## src/rtl/data_intc_s2m_force_robin_pkg.sv

```systemverilog
// Shared helpers for the forced round-robin split/merge pair.
// Both ends call the same functions, so they step through branches in
// the same sequence and ordering survives without tags.
package data_intc_robin_pkg;

    // Occupancy of the 2-entry skid buffer.
    typedef enum logic [1:0] {
        SKID_EMPTY = 2'd0,
        SKID_ONE   = 2'd1,
        SKID_FULL  = 2'd2
    } skid_state_e;

    // Width of a branch index; a single branch still needs one bit.
    function automatic int robin_iw(input int num);
        return (num > 1) ? $clog2(num) : 1;
    endfunction

    // Next branch in the forced order, wrapping at num-1 (works for any num).
    function automatic int robin_next(input int idx, input int num);
        return (idx == num - 1) ? 0 : idx + 1;
    endfunction

endpackage

```

## src/rtl/data_intc_s2m_force_robin_if.sv

```systemverilog
// Valid/ready stream bundle. W is the number of valid/ready lanes sharing
// one data bus (1 for a plain stream, NUM for the broadcast branch side).
interface data_intc_s2m_force_robin_if #(
    parameter int W     = 1,
    parameter int DSIZE = 32
);
    logic [W-1:0]     valid;
    logic [DSIZE-1:0] data;
    logic [W-1:0]     ready;

    modport master (output valid, output data, input ready);
    modport slave  (input valid, input data, output ready);
endinterface

```

## src/rtl/data_intc_s2m_force_robin_skid2.sv

```systemverilog
// Two-entry skid buffer with a registered input ready.
// in_ready is computed from the next occupancy, so it can never accept a
// third beat. The head register keeps its last value when the buffer
// drains, so out_data stays put while empty.
module data_c_skid2
    import data_intc_robin_pkg::*;
#(
    parameter int DSIZE = 32
) (
    input  logic             clock,
    input  logic             rst_n,
    input  logic             in_valid,
    input  logic [DSIZE-1:0] in_data,
    output logic             in_ready,
    output logic             out_valid,
    output logic [DSIZE-1:0] out_data,
    input  logic             out_ready
);

    skid_state_e      state_reg, state_next;
    logic [DSIZE-1:0] head_reg, head_next;
    logic [DSIZE-1:0] tail_reg, tail_next;
    logic             in_ready_reg, in_ready_next;
    logic             push, pop;

    assign push      = in_valid & in_ready_reg;
    assign pop       = (state_reg != SKID_EMPTY) & out_ready;
    assign in_ready  = in_ready_reg;
    assign out_valid = (state_reg != SKID_EMPTY);
    assign out_data  = head_reg;

    // Occupancy transitions and entry moves for push/pop combinations.
    always_comb begin
        state_next = state_reg;
        head_next  = head_reg;
        tail_next  = tail_reg;
        case (state_reg)
            SKID_EMPTY: begin
                if (push) begin
                    head_next  = in_data;
                    state_next = SKID_ONE;
                end
            end
            SKID_ONE: begin
                if (push && pop) begin
                    head_next = in_data;
                end else if (push) begin
                    tail_next  = in_data;
                    state_next = SKID_FULL;
                end else if (pop) begin
                    state_next = SKID_EMPTY;
                end
            end
            SKID_FULL: begin
                // in_ready is low here, so only a pop can happen.
                if (pop) begin
                    head_next  = tail_reg;
                    state_next = SKID_ONE;
                end
            end
            default: state_next = SKID_EMPTY;
        endcase
        in_ready_next = (state_next != SKID_FULL);
    end

    // State, storage and registered ready; reset drops any buffered beats.
    always_ff @(posedge clock) begin
        if (!rst_n) begin
            state_reg    <= SKID_EMPTY;
            head_reg     <= '0;
            tail_reg     <= '0;
            in_ready_reg <= 1'b0;
        end else begin
            state_reg    <= state_next;
            head_reg     <= head_next;
            tail_reg     <= tail_next;
            in_ready_reg <= in_ready_next;
        end
    end

endmodule

```

## src/rtl/data_intc_s2m_force_robin.sv

```systemverilog
// Forced round-robin splitter: beat k of the upstream stream goes to
// branch k mod NUM, and the splitter waits on the current branch even if
// others are ready. Data is broadcast; only the selected valid is raised.
module data_intc_s2m_force_robin
    import data_intc_robin_pkg::*;
#(
    parameter int NUM   = 8,
    parameter int DSIZE = 32,
    localparam int IW   = robin_iw(NUM)
) (
    input  logic                            clock,
    input  logic                            rst_n,
    data_intc_s2m_force_robin_if.slave      s00,
    data_intc_s2m_force_robin_if.master     m00,
    output logic [IW-1:0]                   robin_index
);

    logic             buf_valid;
    logic [DSIZE-1:0] buf_data;
    logic             buf_in_ready;
    logic             sel_ready;
    logic             transfer;
    logic [NUM-1:0]   sel_onehot;
    logic [NUM-1:0]   valid_vec;
    logic [IW-1:0]    robin_index_reg, robin_index_next;

    data_c_skid2 #(
        .DSIZE (DSIZE)
    ) u_skid (
        .clock     (clock),
        .rst_n     (rst_n),
        .in_valid  (s00.valid[0]),
        .in_data   (s00.data),
        .in_ready  (buf_in_ready),
        .out_valid (buf_valid),
        .out_data  (buf_data),
        .out_ready (sel_ready)
    );

    assign s00.ready = buf_in_ready;

    // One-hot decode of the served branch; valid only goes to that branch.
    for (genvar gi = 0; gi < NUM; gi++) begin : g_branch
        assign sel_onehot[gi] = (robin_index_reg == IW'(gi));
        assign valid_vec[gi]  = buf_valid & sel_onehot[gi];
    end

    // Ready from non-selected branches is masked off here.
    assign sel_ready   = |(m00.ready & sel_onehot);
    assign transfer    = buf_valid & sel_ready;
    assign m00.valid   = valid_vec;
    assign m00.data    = buf_data;
    assign robin_index = robin_index_reg;

    // Index moves on a completed transfer only, never on idle or stall.
    always_comb begin
        robin_index_next = robin_index_reg;
        if (transfer) begin
            robin_index_next = IW'(robin_next(int'(robin_index_reg), NUM));
        end
    end

    // Served-branch register.
    always_ff @(posedge clock) begin
        if (!rst_n) begin
            robin_index_reg <= '0;
        end else begin
            robin_index_reg <= robin_index_next;
        end
    end

endmodule

```

## src/flat_wrapper.sv

```systemverilog
// flat-port wrapper written by rule: the top's interface ports become plain ports
module data_intc_s2m_force_robin_flat import data_intc_robin_pkg::*;
#(
    parameter int NUM   = 8,
    parameter int DSIZE = 32,
    localparam int IW   = robin_iw(NUM)
)
  (clock, rst_n, robin_index, s00_valid, s00_data, s00_ready, m00_valid, m00_data, m00_ready);
  data_intc_s2m_force_robin_if #(.W(1), .DSIZE(DSIZE)) s00_i ();
  data_intc_s2m_force_robin_if #(.W(8), .DSIZE(DSIZE)) m00_i ();
  input  logic clock;
  input  logic rst_n;
  output logic [IW-1:0] robin_index;
  input wire logic [$bits(s00_i.valid)-1:0] s00_valid;
  input wire logic [$bits(s00_i.data)-1:0] s00_data;
  output wire logic [$bits(s00_i.ready)-1:0] s00_ready;
  output wire logic [$bits(m00_i.valid)-1:0] m00_valid;
  output wire logic [$bits(m00_i.data)-1:0] m00_data;
  input wire logic [$bits(m00_i.ready)-1:0] m00_ready;
  assign s00_i.valid = s00_valid;
  assign s00_i.data = s00_data;
  assign s00_ready = s00_i.ready;
  assign m00_valid = m00_i.valid;
  assign m00_data = m00_i.data;
  assign m00_i.ready = m00_ready;
  data_intc_s2m_force_robin #(.NUM(NUM), .DSIZE(DSIZE)) u_core (.clock(clock), .rst_n(rst_n), .s00(s00_i), .m00(m00_i), .robin_index(robin_index));
endmodule
```

## config.mk

```make
export PLATFORM = asap7
export DESIGN_NAME = data_intc_s2m_force_robin_flat
export DESIGN_NICKNAME = d
export VERILOG_FILES = /design/src/rtl/data_intc_s2m_force_robin_pkg.sv /design/src/rtl/data_intc_s2m_force_robin_if.sv /design/src/rtl/data_intc_s2m_force_robin_skid2.sv /design/src/rtl/data_intc_s2m_force_robin.sv /design/src/flat_wrapper.sv
export SDC_FILE = /design/constraint.sdc
export NUM_CORES = 1
export LEC_CHECK = 0
export BUFFER_PORTS_ARGS = -buffer_cell BUFx4_ASAP7_75t_R
export CORE_MARGIN = 2
export CORE_UTILIZATION = 30
export CORNER = BC
export DETAILED_ROUTE_END_ITERATION = 8
export SLEW_MARGIN = 30
export SYNTH_ARGS = -nofsm -noshare
export SYNTH_HDL_FRONTEND = slang
export SYNTH_SLANG_ARGS = --single-unit
```

## constraint.sdc

```tcl
# times in ps, capacitances in fF
create_clock -name clock -period 330 [get_ports clock]
set_clock_uncertainty 15 [all_clocks]
set_input_delay 33 -clock clock [delete_from_list [all_inputs] [get_ports clock]]
set_output_delay 33 -clock clock [all_outputs]
set_load 3 [all_outputs]
```

## asap7_excerpts/config.mk

```make
# Some lines of asap7/config.mk
# A value set with ?= is a default, which the design's own settings replace.
export DONT_USE_CELLS          = *x1p*_ASAP7* *xp*_ASAP7*
export DONT_USE_CELLS          += SDF* ICG*
export IO_PLACER_H             ?= M4
export IO_PLACER_V             ?= M5
export PLACE_DENSITY ?= 0.60
export MIN_ROUTING_LAYER       ?= M2
export MIN_CLK_ROUTING_LAYER   ?= M4
export MAX_ROUTING_LAYER       ?= M7
```

## asap7_excerpts/tech.lef

```lef
# Some lines of asap7/lef/asap7_tech_1x_201209.lef
LAYER M1
  TYPE ROUTING ;
  DIRECTION VERTICAL ;
  PITCH 0.036 ;
  WIDTH 0.018 ;
END M1
LAYER M2
  TYPE ROUTING ;
  DIRECTION HORIZONTAL ;
  WIDTH 0.018 ;
  PITCH 0.045 0.036 ;
END M2
LAYER M3
  TYPE ROUTING ;
  DIRECTION VERTICAL ;
  PITCH 0.036 ;
  WIDTH 0.018 ;
END M3
LAYER M4
  TYPE ROUTING ;
  DIRECTION HORIZONTAL ;
  PITCH 0.048 ;
  WIDTH 0.024 ;
END M4
LAYER M5
  TYPE ROUTING ;
  DIRECTION VERTICAL ;
  PITCH 0.048 ;
  WIDTH 0.024 ;
END M5
LAYER M6
  TYPE ROUTING ;
  DIRECTION HORIZONTAL ;
  PITCH 0.064 ;
  WIDTH 0.032 ;
END M6
LAYER M7
  TYPE ROUTING ;
  DIRECTION VERTICAL ;
  PITCH 0.064 ;
  WIDTH 0.032 ;
  TYPE ROUTING ;
  DIRECTION VERTICAL ;
END M7
# Some lines of asap7/lef/asap7sc7p5t_28_R_1x_220121a.lef
SITE asap7sc7p5t
  CLASS CORE ;
  SIZE 0.054 BY 0.270 ;
END asap7sc7p5t
```

## asap7_excerpts/setRC.tcl

```tcl
# Some lines of asap7/setRC.tcl
# Resistance in kohm and capacitance in fF, per um of wire. Final timing uses extracted values instead.
set_layer_rc -layer M2 -resistance 4.62311E-02 -capacitance 1.84542E-01
set_layer_rc -layer M3 -resistance 3.63251E-02 -capacitance 1.53955E-01
set_layer_rc -layer M4 -resistance 2.03083E-02 -capacitance 1.89434E-01
set_layer_rc -layer M5 -resistance 1.93005E-02 -capacitance 1.71593E-01
set_layer_rc -layer M6 -resistance 1.18619E-02 -capacitance 1.76146E-01
set_layer_rc -layer M7 -resistance 1.25311E-02 -capacitance 1.47030E-01
set_wire_rc -signal -resistance 3.23151E-02 -capacitance 1.73323E-01
set_wire_rc -clock -resistance 5.13971E-02 -capacitance 1.44549E-01
```

## asap7_excerpts/cells.lib

```liberty
/* Excerpt of the cell library that the flow read, with its values unchanged. It holds, for a
   selection of cell families, the type with the most instances after synthesis (run 1). It also
   covers part of the worst setup path after synthesis (run 1). Delay tables are given for some arcs
   of that path. Where several tables fit an arc's edges, the slowest sets its delay; tables that
   set no delay on this path are left out. Further tables are examples, with their first few index
   points only. Units and nominal conditions, the same in each file, are given once. Everything else
   is left out. */
/* asap7/lib/NLDM/asap7sc7p5t_INVBUF_RVT_FF_nldm_220122.lib.gz */
library (asap7sc7p5t_INVBUF_RVT_FF_nldm_211120) {
  delay_model : table_lookup;
  capacitive_load_unit (1,ff);
  leakage_power_unit : "1pW";
  time_unit : "1ps";
  voltage_unit : "1V";
  nom_temperature : 0;
  nom_voltage : 0.77;
  operating_conditions (PVT_0P77V_0C) {
    process : 1;
    temperature : 0;
    voltage : 0.77;
  }
  lu_table_template (delay_template_7x7_x1) {
    variable_1 : input_net_transition;
    variable_2 : total_output_net_capacitance;
  }
  cell (INVx1_ASAP7_75t_R) {
    area : 0.04374;
    leakage_power () {
      value : 32.6162;
    }
    pin (Y) {
      direction : output;
      function : "!A";
      timing () {
        related_pin : "A";
        timing_sense : negative_unate;
        timing_type : combinational;
        cell_fall (delay_template_7x7_x1) {
          index_1 ("5, 10, 20, 40, 80, 160, 320");
          index_2 ("0.72, 1.44, 2.88, 5.76, 11.52, 23.04, 46.08");
          values ( \
            "4.69356, 6.37879, 9.72935, 16.3992, 29.7051, 56.2699, 109.458", \
            "5.91043, 7.93671, 11.3697, 17.9746, 31.2557, 57.8164, 110.967", \
            "7.4414, 10.1602, 14.3589, 21.2492, 34.4354, 61.0358, 114.182", \
            "9.35102, 13.0167, 18.6943, 27.2499, 40.9069, 67.4718, 120.526", \
            "11.6061, 16.525, 24.021, 35.6269, 53.035, 80.1167, 133.667", \
            "14.0438, 20.6049, 30.6629, 45.8437, 69.4384, 104.651, 159.314", \
            "15.9662, 24.7547, 38.2493, 58.9832, 90.5531, 137.12, 207.424" \
          );
        }
      }
    }
    pin (A) {
      direction : input;
      capacitance : 0.683716;
      rise_capacitance : 0.683678;
      fall_capacitance : 0.683716;
    }
  }
}
/* asap7/lib/NLDM/asap7sc7p5t_OA_RVT_FF_nldm_211120.lib.gz */
library (asap7sc7p5t_OA_RVT_FF_nldm_211120) {
  lu_table_template (delay_template_7x7_x1) {
    variable_1 : input_net_transition;
    variable_2 : total_output_net_capacitance;
  }
  cell (OA211x2_ASAP7_75t_R) {
    area : 0.11664;
    leakage_power () {
      value : 109.87;
    }
    pin (Y) {
      direction : output;
      function : "(A1 * B * C) + (A2 * B * C)";
      timing () {
        related_pin : "C";
        timing_sense : positive_unate;
        timing_type : combinational;
        when : "(A1 * A2 * B)";
        cell_fall (delay_template_7x7_x1) {
          index_1 ("5, 10, 20, 40, 80, 160, 320");
          index_2 ("1.44, 2.88, 5.76, 11.52, 23.04, 46.08, 92.16");
          values ( \
            "27.1437, 30.0481, 34.6625, 42.3958, 56.3538, 83.3534, 137.074", \
            "28.6706, 31.5883, 36.2155, 43.9349, 57.895, 84.929, 138.605", \
            "31.9513, 34.8739, 39.486, 47.2416, 61.2327, 88.2592, 141.959", \
            "39.046, 41.9706, 46.5695, 54.2892, 68.2576, 95.2904, 148.977", \
            "51.105, 54.2167, 59.0118, 66.8086, 80.8461, 107.709, 161.442", \
            "68.6112, 72.0345, 77.2663, 85.5249, 99.8177, 126.838, 180.398", \
            "94.7547, 98.6063, 104.514, 113.382, 128.08, 155.176, 208.584" \
          );
        }
      }
    }
    pin (A1) {
      direction : input;
      capacitance : 0.541166;
      rise_capacitance : 0.536639;
      fall_capacitance : 0.541166;
    }
    pin (A2) {
      direction : input;
      capacitance : 0.570419;
      rise_capacitance : 0.570067;
      fall_capacitance : 0.570419;
    }
    pin (B) {
      direction : input;
      capacitance : 0.437017;
      rise_capacitance : 0.437017;
      fall_capacitance : 0.430291;
    }
    pin (C) {
      direction : input;
      capacitance : 0.447261;
      rise_capacitance : 0.447261;
      fall_capacitance : 0.439142;
    }
  }
}
/* asap7/lib/NLDM/asap7sc7p5t_SIMPLE_RVT_FF_nldm_211120.lib.gz */
library (asap7sc7p5t_SIMPLE_RVT_FF_nldm_250407) {
  lu_table_template (delay_template_7x7) {
    variable_1 : input_net_transition;
    variable_2 : total_output_net_capacitance;
  }
  cell (NAND2x1_ASAP7_75t_R) {
    area : 0.08748;
    cell_leakage_power : 73.0228;
    leakage_power () {
      value : 73.0228;
    }
    pin (Y) {
      direction : output;
      function : "(!A) + (!B)";
      timing () {
        related_pin : "B";
        timing_sense : negative_unate;
        timing_type : combinational;
        cell_rise (delay_template_7x7) {
          index_1 ("5, 10, 20, 40, 80, 160, 320");
          index_2 ("0.72, 1.44, 2.88, 5.76, 11.52, 23.04, 46.08");
          values ( \
            "6.22961, 8.31209, 12.2772, 19.9626, 35.14, 65.3641, 125.764", \
            "7.80387, 9.91639, 13.8902, 21.6295, 36.8554, 67.1283, 127.512", \
            "10.0462, 12.84, 17.2648, 25.0184, 40.2995, 70.6058, 131.058", \
            "13.3297, 16.99, 22.7989, 31.8865, 47.2529, 77.6117, 138.115", \
            "18.2496, 23.0692, 30.6842, 42.7136, 61.0688, 91.7357, 152.261", \
            "25.8527, 32.0535, 42.1948, 58.0262, 82.2779, 119.461, 180.477", \
            "38.1517, 46.3585, 59.5284, 80.5217, 112.785, 161.697, 236.168" \
          );
        }
      }
    }
    pin (A) {
      direction : input;
      capacitance : 1.07898;
      rise_capacitance : 1.07898;
      fall_capacitance : 1.04531;
    }
    pin (B) {
      direction : input;
      capacitance : 1.08055;
      rise_capacitance : 1.07894;
      fall_capacitance : 1.08055;
    }
  }
}
/* asap7/lib/NLDM/asap7sc7p5t_SEQ_RVT_FF_nldm_220123.lib */
library (asap7sc7p5t_SEQ_RVT_FF_nldm_220123) {
  power_lut_template (passive_power_template_7x1) {
    variable_1 : input_transition_time;
  }
  cell (DFFHQNx1_ASAP7_75t_R) {
    area : 0.2916;
    leakage_power () {
      value : 150.698;
    }
    pin (QN) {
      direction : output;
      function : "IQN";
    }
    pin (CLK) {
      direction : input;
      capacitance : 0.52201;
      rise_capacitance : 0.517449;
      fall_capacitance : 0.52201;
      internal_power () {
        when : "(!D * !QN)";
        fall_power (passive_power_template_7x1) {
          index_1 ("5, 10, 20");
          values ( \
            "0.729938, 0.724046, 0.718802" \
          );
        }
      }
    }
    pin (D) {
      direction : input;
      capacitance : 0.62135;
      rise_capacitance : 0.62135;
      fall_capacitance : 0.619256;
    }
    ff (IQN,IQNN) {
      clocked_on : "CLK";
      next_state : "!D";
    }
  }
}
```

# Word-level counts from Yosys, hierarchy flattened
# Index checks and enable logic that the tools add are counted.
# classes
addsub	1
muxes	11
n_mul	0
bitwise	12
reduce_logical	8
eq_ne	14
magnitude_cmp	0
shift	0
n_div	0
# op_table
op	n
2-to-1 mux 32 bit	3
case mux 32 bit (3 select lines)	1
== test 3 bit (second input constant)	4
bitwise AND 1 bit	10
2-to-1 mux 2 bit	5
bitwise AND 8 bit	1
OR reduction 8 bit	1
== test 3 x 1 -> 1 bit (second input constant)	2
== test 3 x 2 -> 1 bit (second input constant)	2
!= test 2 bit (second input constant)	3
case mux 2 bit (3 select lines)	1
AND reduction 4 bit	1
adder 3 x 1 -> 3 bit (second input constant)	1
logical NOT 3 bit	1
2-to-1 mux 3 bit	1
AND reduction 3 bit	1
nonzero test 3 bit	1
== test 2 x 1 -> 1 bit (second input constant)	1
== test 2 bit (second input constant)	1
logical NOT 2 bit	1
!= test 2 x 1 -> 1 bit (second input constant)	1
nonzero test 2 bit	1
logical AND 1 bit	1
inverter 1 bit	1
# totals
output_inout_bits	44
mem_bits_ro	0
latchBits	0
reg_bits	70
input_bits	43
ramBits	0
n_memories	0

# Longest topological paths before layout
# Gate-level depths: netlist (run 1).
# depth
depth_word	9
depth_mapped	10

# By module
# Synthesis (run 1) repeated with hierarchy kept, for this count alone.
# unflattened
cells_unflattened	438
hier_area_um2	54.136
# by_module_without_submodules
module	n_inst	area_per_inst_um2	seq_area_each_um2	cells_each
data_c_skid2	1	48.231	19.537	384
data_intc_s2m_force_robin	1	5.905	0.875	54

# Worst setup path after synthesis (run 1)
# No wires, ideal clock.
# synth_timing
path_kind	register to register
from	register u_core.robin_index_reg[2] (netlist: u_core.robin_index[2])
to	register u_core.u_skid.tail_reg[0]
t_arrival_ps	212.4
path_slack_ps	87.4
path_stages_with_launch	9
path_buffers	3
synth_period_minus_slack_ps	242.6
setup_time_ps	15.2
path_cell_list	DFFHQNx1 -> INVx1 -> OA211x2 -> BUFx2 -> OR3x1 -> BUFx6f -> BUFx12f -> NAND2x1 -> OA211x2
# synth_between
elab_chain_len	7
elab_cells_between_ends	14
cone_classes	7 x eq/ne; 3 x bitwise; 4 x reduce/logical
# synth_lines
element	line_no	rtl
from (decl)	data_intc_s2m_force_robin.sv:25	logic [IW-1:0] robin_index_reg, robin_index_next;
from (signal assigned)	data_intc_s2m_force_robin.sv:68	robin_index_reg <= robin_index_next;
== test 3 x 1 -> 1 bit, or another cell as far along	data_intc_s2m_force_robin.sv:44	assign sel_onehot[gi] = (robin_index_reg == IW'(gi));
bitwise AND 8 bit *	data_intc_s2m_force_robin.sv:49	assign sel_ready = |(m00.ready & sel_onehot);
OR reduction 8 bit *	data_intc_s2m_force_robin.sv:49	
bitwise AND 1 bit *	data_intc_s2m_force_robin_skid2.sv:27	assign pop = (state_reg != SKID_EMPTY) & out_ready;
logical AND 1 bit *	data_intc_s2m_force_robin_skid2.sv:45	if (push && pop) begin
inverter 1 bit (no line) *	--	
AND reduction 3 bit (no line) *	--	
to (signal assigned)	data_intc_s2m_force_robin_skid2.sv:76	tail_reg <= tail_next;
to (decl)	data_intc_s2m_force_robin_skid2.sv:22	logic [DSIZE-1:0] tail_reg, tail_next;
# Every way passes the cells marked *; elsewhere a longest branch is shown, timed or not.
# A chain may end at the register's enable or synchronous reset.

# Final worst setup path (run 1)
# layout_timing
from	register u_core.robin_index_reg[0] (netlist: u_core.robin_index[0])
to	register u_core.u_skid.tail_reg[22]
# The elaborated chain is that of the path after synthesis.

# The excerpt's cells in the synthesized netlist (run 1)
# synth_cell_usage
cell	n	total_area_um2
DFFHQNx1	70	20.412
NAND2x1	69	6.036
OA211x2	67	7.815
INVx1	38	1.662
types not in the excerpt (18)	143	13.370
total	387	49.295

# Cell delays on the worst setup path before layout (run 1)
# No wires, ideal clock.
# synth_path_start
path_kind	register to register
launch_clock_arrival_ps	0.0
# synth_arcs
cell	arc	edges	in_slew_ps	load_cap_fF	arc_delay_ps	out_arrival_ps
DFFHQNx1	CLK to QN	rise to rise	0.0	4.20	45.2	45.2
INVx1	A to Y	rise to fall	33.3	5.30	24.0	69.1
OA211x2	C to Y	fall to fall	31.9	0.58	34.4	103.5
BUFx2	A to Y	fall to fall	9.2	4.72	19.4	122.9
OR3x1	A to Y	fall to fall	14.8	2.60	26.6	149.5
BUFx6f	A to Y	fall to fall	17.6	11.56	20.1	169.6
BUFx12f	A to Y	fall to fall	13.4	10.81	16.4	186.0
NAND2x1	B to Y	fall to rise	9.1	0.44	6.7	192.7
OA211x2	B to Y	rise to rise	11.5	0.62	19.7	212.4
# synth_capture
t_arrival_ps	212.4
required_ps	299.8
path_slack_ps	87.4

==> impl_metrics.json, run 1 <==
{
  "crit_family": "simple AND/OR/NAND/NOR gates",
  "setup_viol": 0,
  "place.gp.congestion": 0.516,
  "die_width_um": 16.8,
  "synth_top_area_frac": 0.414,
  "grt_pass1_vias": 3507,
  "grt_pass1_wl_um": 1780,
  "die_y_um": 16.8,
  "crit_chain": "NOR2x1 > AND3x1 > AO221x1 > OR3x2 > BUFx6f > NAND2x1 > OA211x2",
  "drc": 0,
  "numClockSinks": 70,
  "crit_path_max_incr_delay_ps": 64,
  "grt_util_all_layers": 0.0484,
  "cp-end-kind": "flop",
  "timing.final.max_slew_violations": 0,
  "peakVddDrop_mv": 2.34,
  "period_share": 0.851,
  "cts_buffers": 9,
  "ant_nets": 0,
  "worstPathRequired_ps": 354,
  "synthesis.nets": 430,
  "worst_slew_pin_slew_ps": 147,
  "vias": 3782,
  "power_density_nw_per_um2": 11700,
  "worstSetupStartpointType": "flop",
  "fin_ws_ps": 49.1,
  "fin_setup_tns_ps": 0,
  "finalHoldViolCount": 0,
  "synth_flop_cell": "DFFHQNx1",
  "leakage_nw": 41.6,
  "ys_async_sr_fraction": 0,
  "synth_commonest_cells": "70 x DFFHQNx1, 69 x NAND2x1, 67 x OA211x2, 38 x INVx1, 36 x AO21x1",
  "fill_cells": 790,
  "grt_max_degree": 102,
  "cp_max_fo": 28,
  "io_pins": 87,
  "fin_nets": 528,
  "drt_iter0_markers": 102,
  "dieArea_um2": 283,
  "worst-setup-path-type": "flop to flop",
  "drive_gt1_frac": 0.463,
  "status": "complete, no violations",
  "yosysMostFrequentCell": "DFFHQNx1",
  "synthCells": 387,
  "yosys_register_bits": 70,
  "clock-root-buffer": "BUFx4",
  "clkTransAtPathRegs_ps": 18,
  "drt-total-wl_um": 1140,
  "wire_per_inst_um": 1.95,
  "fin_crit_ps": 281,
  "yosysTopAreaCell": "DFFHQNx1",
  "maxCapViolCount": 0,
  "slew-limit-headroom": 0.540,
  "timing.hold.ws_ps": 6.68,
  "diodes": 0,
  "dp.cells": 534,
  "hpwl_um": 784,
  "postCtsSetupRepairBufs": 0,
  "synthTopCellsByArea": "DFFHQNx1 41%, OA211x2 16%, NAND2x1 12%, AND4x1 6.8%, AO21x1 6.4%",
  "synth.avg_cell_area_um2": 0.127,
  "cts_tree": "built",
  "seq_area_frac_synth": 0.414,
  "core-area_um2": 158,
  "syn-cell-area_um2": 49.3,
  "hold_class": "input port to flop",
  "rsz0062_at_grt": "false",
  "synthDistinctLibCells": 22,
  "start_util": 0.311,
  "yosys_warnings": 1,
  "timing.fmax_ghz": 3.56,
  "overflow": 0,
  "cp_slowest_cell": "DFFHQNx1",
  "cts-htree-levels": 3,
  "place_ws_ps": 51.4,
  "drtPass1Iterations": 3,
  "arrival_ps": 305,
  "via_per_inst": 6.50,
  "area.growth.synth_to_final_pct": 26.4,
  "rows": 46,
  "critPathBufInv": 1,
  "worstSkewPairLatency_ps": 48,
  "portBuffers": 86,
  "finalNonFillerCells": 582,
  "clock_path_buffers": 2
}
per-layer routing:
layer,routed length (um),GRT usage
M5,65,0.0183
M2,444,0.0986
M6,0,0
M7,0,0
M4,96,0.0272
M3,530,0.0923
worst paths after layout:
kind	depth (start not counted)	endpoint	from	slack, ps
worst max-delay path	7	u_core.u_skid.tail_reg[22]	u_core.robin_index[0]	49
worst min-delay path	3	u_core.u_skid.tail_reg[28]	s00_data[28]	7
worst max register to register	7	u_core.u_skid.tail_reg[22]	u_core.robin_index[0]	49
worst min register to register	2	u_core.u_skid.state_reg[0]	u_core.u_skid.state_reg[0]	32
cells by family after synthesis:
kind of cell,synth area share
xor+xnor,0.00976
simple gates,0.233
buf+inv,0.103
flops,0.414
compound gates,0.240
power by group:
| group | switching [W] | internal [W] |
|---|---|---|
| registers | 0.00000928 | 0.000346 |
| logic | 0.0000719 | 0.0000824 |
| clock network | 0.000124 | 0.0000978 |
| total | 0.000205 | 0.000526 |
layout make-up:
| class | instances | area, um^2 | share of cell area |
|---|---|---|---|
| Tap cell | 92 | 2.68 | 0.0431 |
| Timing Repair Buffer | 125 | 11.9 | 0.191 |
| Multi-Input combinational cell | 239 | 23.9 | 0.384 |
| Clock inverter | 5 | 0.394 | 0.00632 |
| Clock buffer | 11 | 1.22 | 0.0197 |
| Sequential cell | 70 | 20.4 | 0.328 |
| Inverter | 40 | 1.78 | 0.0286 |
per-stage QoR:
| stage | utilization | area (um^2) | total power, W |
|---|---|---|---|
| global placement | 0.369 | 58.3 | 0.000513 |
| floorplan | - | 49.3 | 0.000465 |
| global route | 0.394 | 62.3 | 0.000754 |
| CTS | 0.394 | 62.3 | 0.000737 |
| detailed placement | 0.369 | 58.3 | 0.000514 |
| finish | 0.394 | 62.3 | 0.000731 |
worst register-to-register path, delay by kind of cell, from the launching register on:
family	cells	stage delay (ps)
and+or+nand+nor	4	111
DFF	1	64
AOI/OAI and AO/OA	2	55
buffers and inverters	1	28
layout by cell type, fill, tap and decap left out:
cell type  instances
AO21x1            36
XNOR2x2            3
INVx1             38
BUFx3              4
NAND2x1           69
OA211x2           67
AOI22x1            1
BUFx6f             3
OR3x2              1
AND2x2            10
INVx2              2
DFFHQNx1          70
AOI21x1            2
NOR2x1             2
AO221x1            1
OR3x1              1
INVx5              1
INVx3              4
BUFx4             95
AND3x1             9
BUFx12             1
NOR2x2             1
OAI22x1            1
BUFx2             33
AND4x1            33
OA21x2             2
what timing repair did:
action,CTS,global route
hold buffers,32,0
endpoints found under the hold margin,32,0
resized for setup,0,0
No activity file was read; power rests on OpenSTA's default activity.
==> run 2, diff against run 1 <==
Settings changed: CAP_MARGIN from default to 0, REMOVE_ABC_BUFFERS from default to 1.
==> impl_metrics.json, run 2 (same netlist as run 1, synthesis figures left out) <==
{
  "status": "complete, no violations",
  "drt-total-wl_um": 1160,
  "setup_viol": 0,
  "grt_util_all_layers": 0.0497,
  "leakage_nw": 41.8,
  "vias": 3836,
  "power_density_nw_per_um2": 12100,
  "numClockSinks": 70,
  "wire_per_inst_um": 1.99,
  "dpl_cell_area_um2": 58.3,
  "finalHoldViolCount": 0,
  "fin_crit_ps": 288,
  "arrival_ps": 312,
  "fin_setup_tns_ps": 0,
  "grt_pass1_vias": 3542,
  "period_share": 0.873,
  "die_width_um": 16.8,
  "postCtsSetupRepairBufs": 0,
  "grt_max_degree": 102,
  "cts_buffers": 9,
  "via_per_inst": 6.60,
  "cp_max_fo": 24,
  "start_util": 0.311,
  "final_common_cell": "BUFx4",
  "portBuffers": 86,
  "worstSetupStartpointType": "flop",
  "worst_slew_pin_slew_ps": 156,
  "timing.final.max_slew_violations": 0,
  "diodes": 0,
  "clock_path_buffers": 2,
  "fin_nets": 527,
  "core-area_um2": 158,
  "die_y_um": 16.8,
  "drc": 0,
  "rsz0062_at_grt": "false",
  "layout_common_cells": "95 x BUFx4, 70 x DFFHQNx1, 69 x NAND2x1, 67 x OA211x2, 38 x INVx1",
  "fin_util": 0.395,
  "fill_cells": 803,
  "worst-setup-path-type": "flop to flop",
  "peakVddDrop_mv": 2.30,
  "hpwl_um": 758,
  "timing.hold.ws_ps": 6.06,
  "grt_pass1_wl_um": 1810,
  "ff_latch_area_um2": 20.4,
  "cts-htree-levels": 3,
  "clkTransAtPathRegs_ps": 19,
  "drtPass1Iterations": 4,
  "timing.fmax_ghz": 3.47,
  "multi_input_area_um2": 23.9,
  "cts_tree": "built",
  "finalInstanceArea_um2": 62.5,
  "overflow": 0,
  "maxCapViolCount": 0,
  "hold_depth": 3,
  "rows": 46,
  "drt_iter0_markers": 115,
  "dieArea_um2": 283,
  "ant_nets": 0,
  "io_pins": 87,
  "cp-end-kind": "flop",
  "drive_gt1_frac": 0.462,
  "clock-root-buffer": "BUFx4",
  "area.growth.synth_to_final_pct": 26.7,
  "ff2ff_path_depth": 7,
  "worstSkewPairLatency_ps": 47,
  "place.gp.congestion": 0.561,
  "finalPower_w": 0.000754,
  "hold_class": "input port to flop",
  "worstPathRequired_ps": 354,
  "slew-limit-headroom": 0.512
}
[run 2: cell types whose count changed in the layout (fill, tap and decap cells not counted)]
| cell | previous run | this run |
|---|---|---|
| BUFx4f | 0 | 1 |
| BUFx6f | 3 | 4 |
| BUFx2 | 33 | 32 |
| BUFx3 | 4 | 2 |
| BUFx12 | 1 | 2 |
| INVx3 | 4 | 3 |
[run 2: final timing paths]
kind,start,end,slack [ps]
max,u_core.robin_index[0],u_core.u_skid.tail_reg[0],42
min,s00_data[26],u_core.u_skid.tail_reg[26],6
max reg2reg,u_core.robin_index[0],u_core.u_skid.tail_reg[0],42
min reg2reg,u_core.u_skid.state_reg[0],u_core.u_skid.state_reg[0],33
[run 2: power by group]
part | internal, W | total, W | switching [W]
clock | 0.000120 | 0.000244 | 0.000124
combinational | 0.0000824 | 0.000155 | 0.0000723
sequential | 0.000346 | 0.000356 | 0.00000927
[run 2: worst max-delay path: stages, from the launching register on]
cell      delay, ps
DFFHQNx1         63
NOR2x1           24
AND3x1           18
AO221x1          34
OR3x2            50
BUFx6f           30
NAND2x1          11
OA211x2          20
[run 2: cell type report]
| type | instances | share of cell area |
|---|---|---|
| repair buffers | 124 | 0.190 |
| clock buffers | 12 | 0.0240 |
| well taps | 92 | 0.0430 |
| inverters | 40 | 0.0285 |
| clock inverters | 4 | 0.00514 |
| flip-flops and latches | 70 | 0.327 |
| multi-input cells | 239 | 0.383 |
[run 2: metrics by stage]
stage	std cells	setup slack, ps
floorplan	349	-152
CTS	581	47.5
global placement	533	48.1
global route	581	31.7
detailed placement	533	44.7
finish	581	41.9
[run 2: repair_timing]
action                                  CTS  global route
hold endpoints to repair                 32             0
endpoints found under the setup margin    0             0
hold buffers                             32             0
resized for setup                         0             0
[run 2: per-layer routing]
layer	wire, um	vias to the layer above	GRT usage
M4	107	50	0.0221
M3	482	206	0.0863
M2	513	2042	0.114
M5	54	0	0.0217
M6	0	0	0
M7	0	-	0
M1	-	1538	-
==> run 3, diff against run 2 <==
Settings changed: CORE_UTILIZATION 30 to 50, HOLD_SLACK_MARGIN from default to 10.0, PLACE_DENSITY from default to 0.76.
==> impl_metrics.json, run 3 (same netlist as run 1, synthesis figures left out) <==
{
  "cp-startpoint": "u_core.robin_index[0]",
  "drive_gt1_frac": 0.496,
  "fin_crit_ps": 292,
  "worstPathRequired_ps": 353,
  "cts_buffers": 9,
  "finalHoldViolCount": 0,
  "period_share": 0.885,
  "die_y_um": 13.9,
  "leakage_nw": 43.3,
  "worstSkewPairLatency_ps": 47,
  "rows": 36,
  "reg2reg_to": "u_core.u_skid.tail_reg[29]",
  "worst-setup-path-type": "flop to flop",
  "arrival_ps": 315,
  "drc": 0,
  "fin_nets": 560,
  "layout_common_cells": "86 x BUFx4, 76 x BUFx2, 70 x DFFHQNx1, 69 x NAND2x1, 67 x OA211x2",
  "status": "complete, no violations",
  "rsz0062_at_grt": "false",
  "grt_util_all_layers": 0.0691,
  "vias": 4053,
  "r2r_start": "u_core.robin_index[0]",
  "io_pins": 87,
  "portBuffers": 86,
  "hp-start": "s00_data[11]",
  "grt_pass1_wl_um": 1790,
  "area.growth.synth_to_final_pct": 30.6,
  "cts-htree-levels": 3,
  "drt_iter0_markers": 132,
  "die_width_um": 13.9,
  "worstSetupStartpointType": "flop",
  "slew-limit-headroom": 0.524,
  "via_per_inst": 6.82,
  "hpwl_um": 699,
  "crit_chain": "NOR2x1 > AND3x1 > AO221x1 > OR3x2 > BUFx6f > NAND2x1 > OA211x2",
  "numClockSinks": 70,
  "place.gp.congestion": 0.527,
  "drt-total-wl_um": 1120,
  "core-area_um2": 95.5,
  "diodes": 0,
  "maxCapViolCount": 0,
  "cp_slowest_cell": "DFFHQNx1",
  "critPathBufInv": 1,
  "hold_class": "input port to flop",
  "setup_viol": 0,
  "ff2ff_path_depth": 7,
  "wl_m3_um": 483,
  "wire_per_inst_um": 1.88,
  "clock-root-buffer": "BUFx2",
  "cp_max_fo": 32,
  "cp-end-kind": "flop",
  "timing.final.max_slew_violations": 0,
  "r2r_slack_ps": 38,
  "crit_path_max_incr_delay_ps": 64,
  "fin_setup_tns_ps": 0,
  "peakVddDrop_mv": 4.63,
  "finalPower_w": 0.000784,
  "wl_m2_um": 447,
  "start_util": 0.516,
  "power_density_nw_per_um2": 12200,
  "path_depth": 7,
  "crit_family": "simple AND/OR/NAND/NOR gates",
  "timing.fmax_ghz": 3.42,
  "cts_tree": "built",
  "overflow": 0,
  "finalInstanceArea_um2": 64.4,
  "dieArea_um2": 194,
  "grt_max_degree": 102,
  "ant_nets": 0,
  "wl_m4_um": 135,
  "postCtsSetupRepairBufs": 0,
  "worstSetupEndpoint": "u_core.u_skid.tail_reg[29]",
  "timing.hold.ws_ps": 18.9,
  "worst_slew_pin_slew_ps": 152,
  "dpl_cell_area_um2": 57.6,
  "final_common_cell": "BUFx4",
  "clkTransAtPathRegs_ps": 28,
  "clock_path_buffers": 2,
  "grt_pass1_vias": 3683,
  "drtPass1Iterations": 4
}
==> run 3: cell count changes in the layout (fill, tap and decap cells not counted) <==
cell    change
INVx3       -3
BUFx24      +1
BUFx3       +2
BUFx2      +44
BUFx6f      -2
BUFx12      +1
INVx5       -1
BUFx4       -9
==> run 3: where the power goes <==
part / internal [W] / switching, W
Sequential: 0.000345 / 0.00000936
Combinational: 0.0000884 / 0.0000736
Clock: 0.000152 / 0.000115
Total: 0.000586 / 0.000198
==> run 3: worst min-delay path by stage <==
stage | to | depth (start not counted)
floorplan | u_core.u_skid.in_ready | 1
global placement | u_core.u_skid.state_reg[0] | 2
detailed placement | u_core.u_skid.state_reg[0] | 2
CTS | u_core.u_skid.tail_reg[6] | 4
global route | u_core.u_skid.tail_reg[11] | 4
finish | u_core.u_skid.tail_reg[11] | 4
==> run 3: worst register-to-register path: stages (launching register included) <==
cell	delay [ps]
DFFHQNx1	64
NOR2x1	25
AND3x1	17
AO221x1	35
OR3x2	48
BUFx6f	30
NAND2x1	30
OA211x2	21
==> run 3: layer usage <==
| metal | part of all wire | track usage | vias up |
|---|---|---|---|
| M1 | - | - | 1604 |
| M2 | 0.40 | 0.158 | 2155 |
| M3 | 0.43 | 0.120 | 242 |
| M4 | 0.12 | 0.0384 | 52 |
| M5 | 0.047 | 0.0243 | 0 |
| M6 | 0 | 0 | 0 |
| M7 | 0 | 0 | - |
==> run 3: repair_timing <==
action,4_1_cts,5_1_grt
resized for setup,0,0
hold buffers,65,0
setup endpoints to repair,0,0
hold endpoints to repair,65,0
==> run 3: final cells by class <==
| type | instances | area (um^2) |
|---|---|---|
| sequential | 70 | 20.4 |
| clock buffer | 16 | 2.06 |
| inverter | 40 | 1.78 |
| tap | 72 | 2.10 |
| multi-input combinational | 239 | 23.9 |
| fill | 484 | 31.1 |
| timing repair buffer | 157 | 14.2 |
==> run 3: per-stage QoR <==
stage	util	instances	worst slack (ps)
floorplan	-	349	-152
global placement	0.603	513	50.7
detailed placement	0.603	513	48.9
CTS	0.674	594	49.2
global route	0.674	594	34.3
finish	0.674	594	37.9
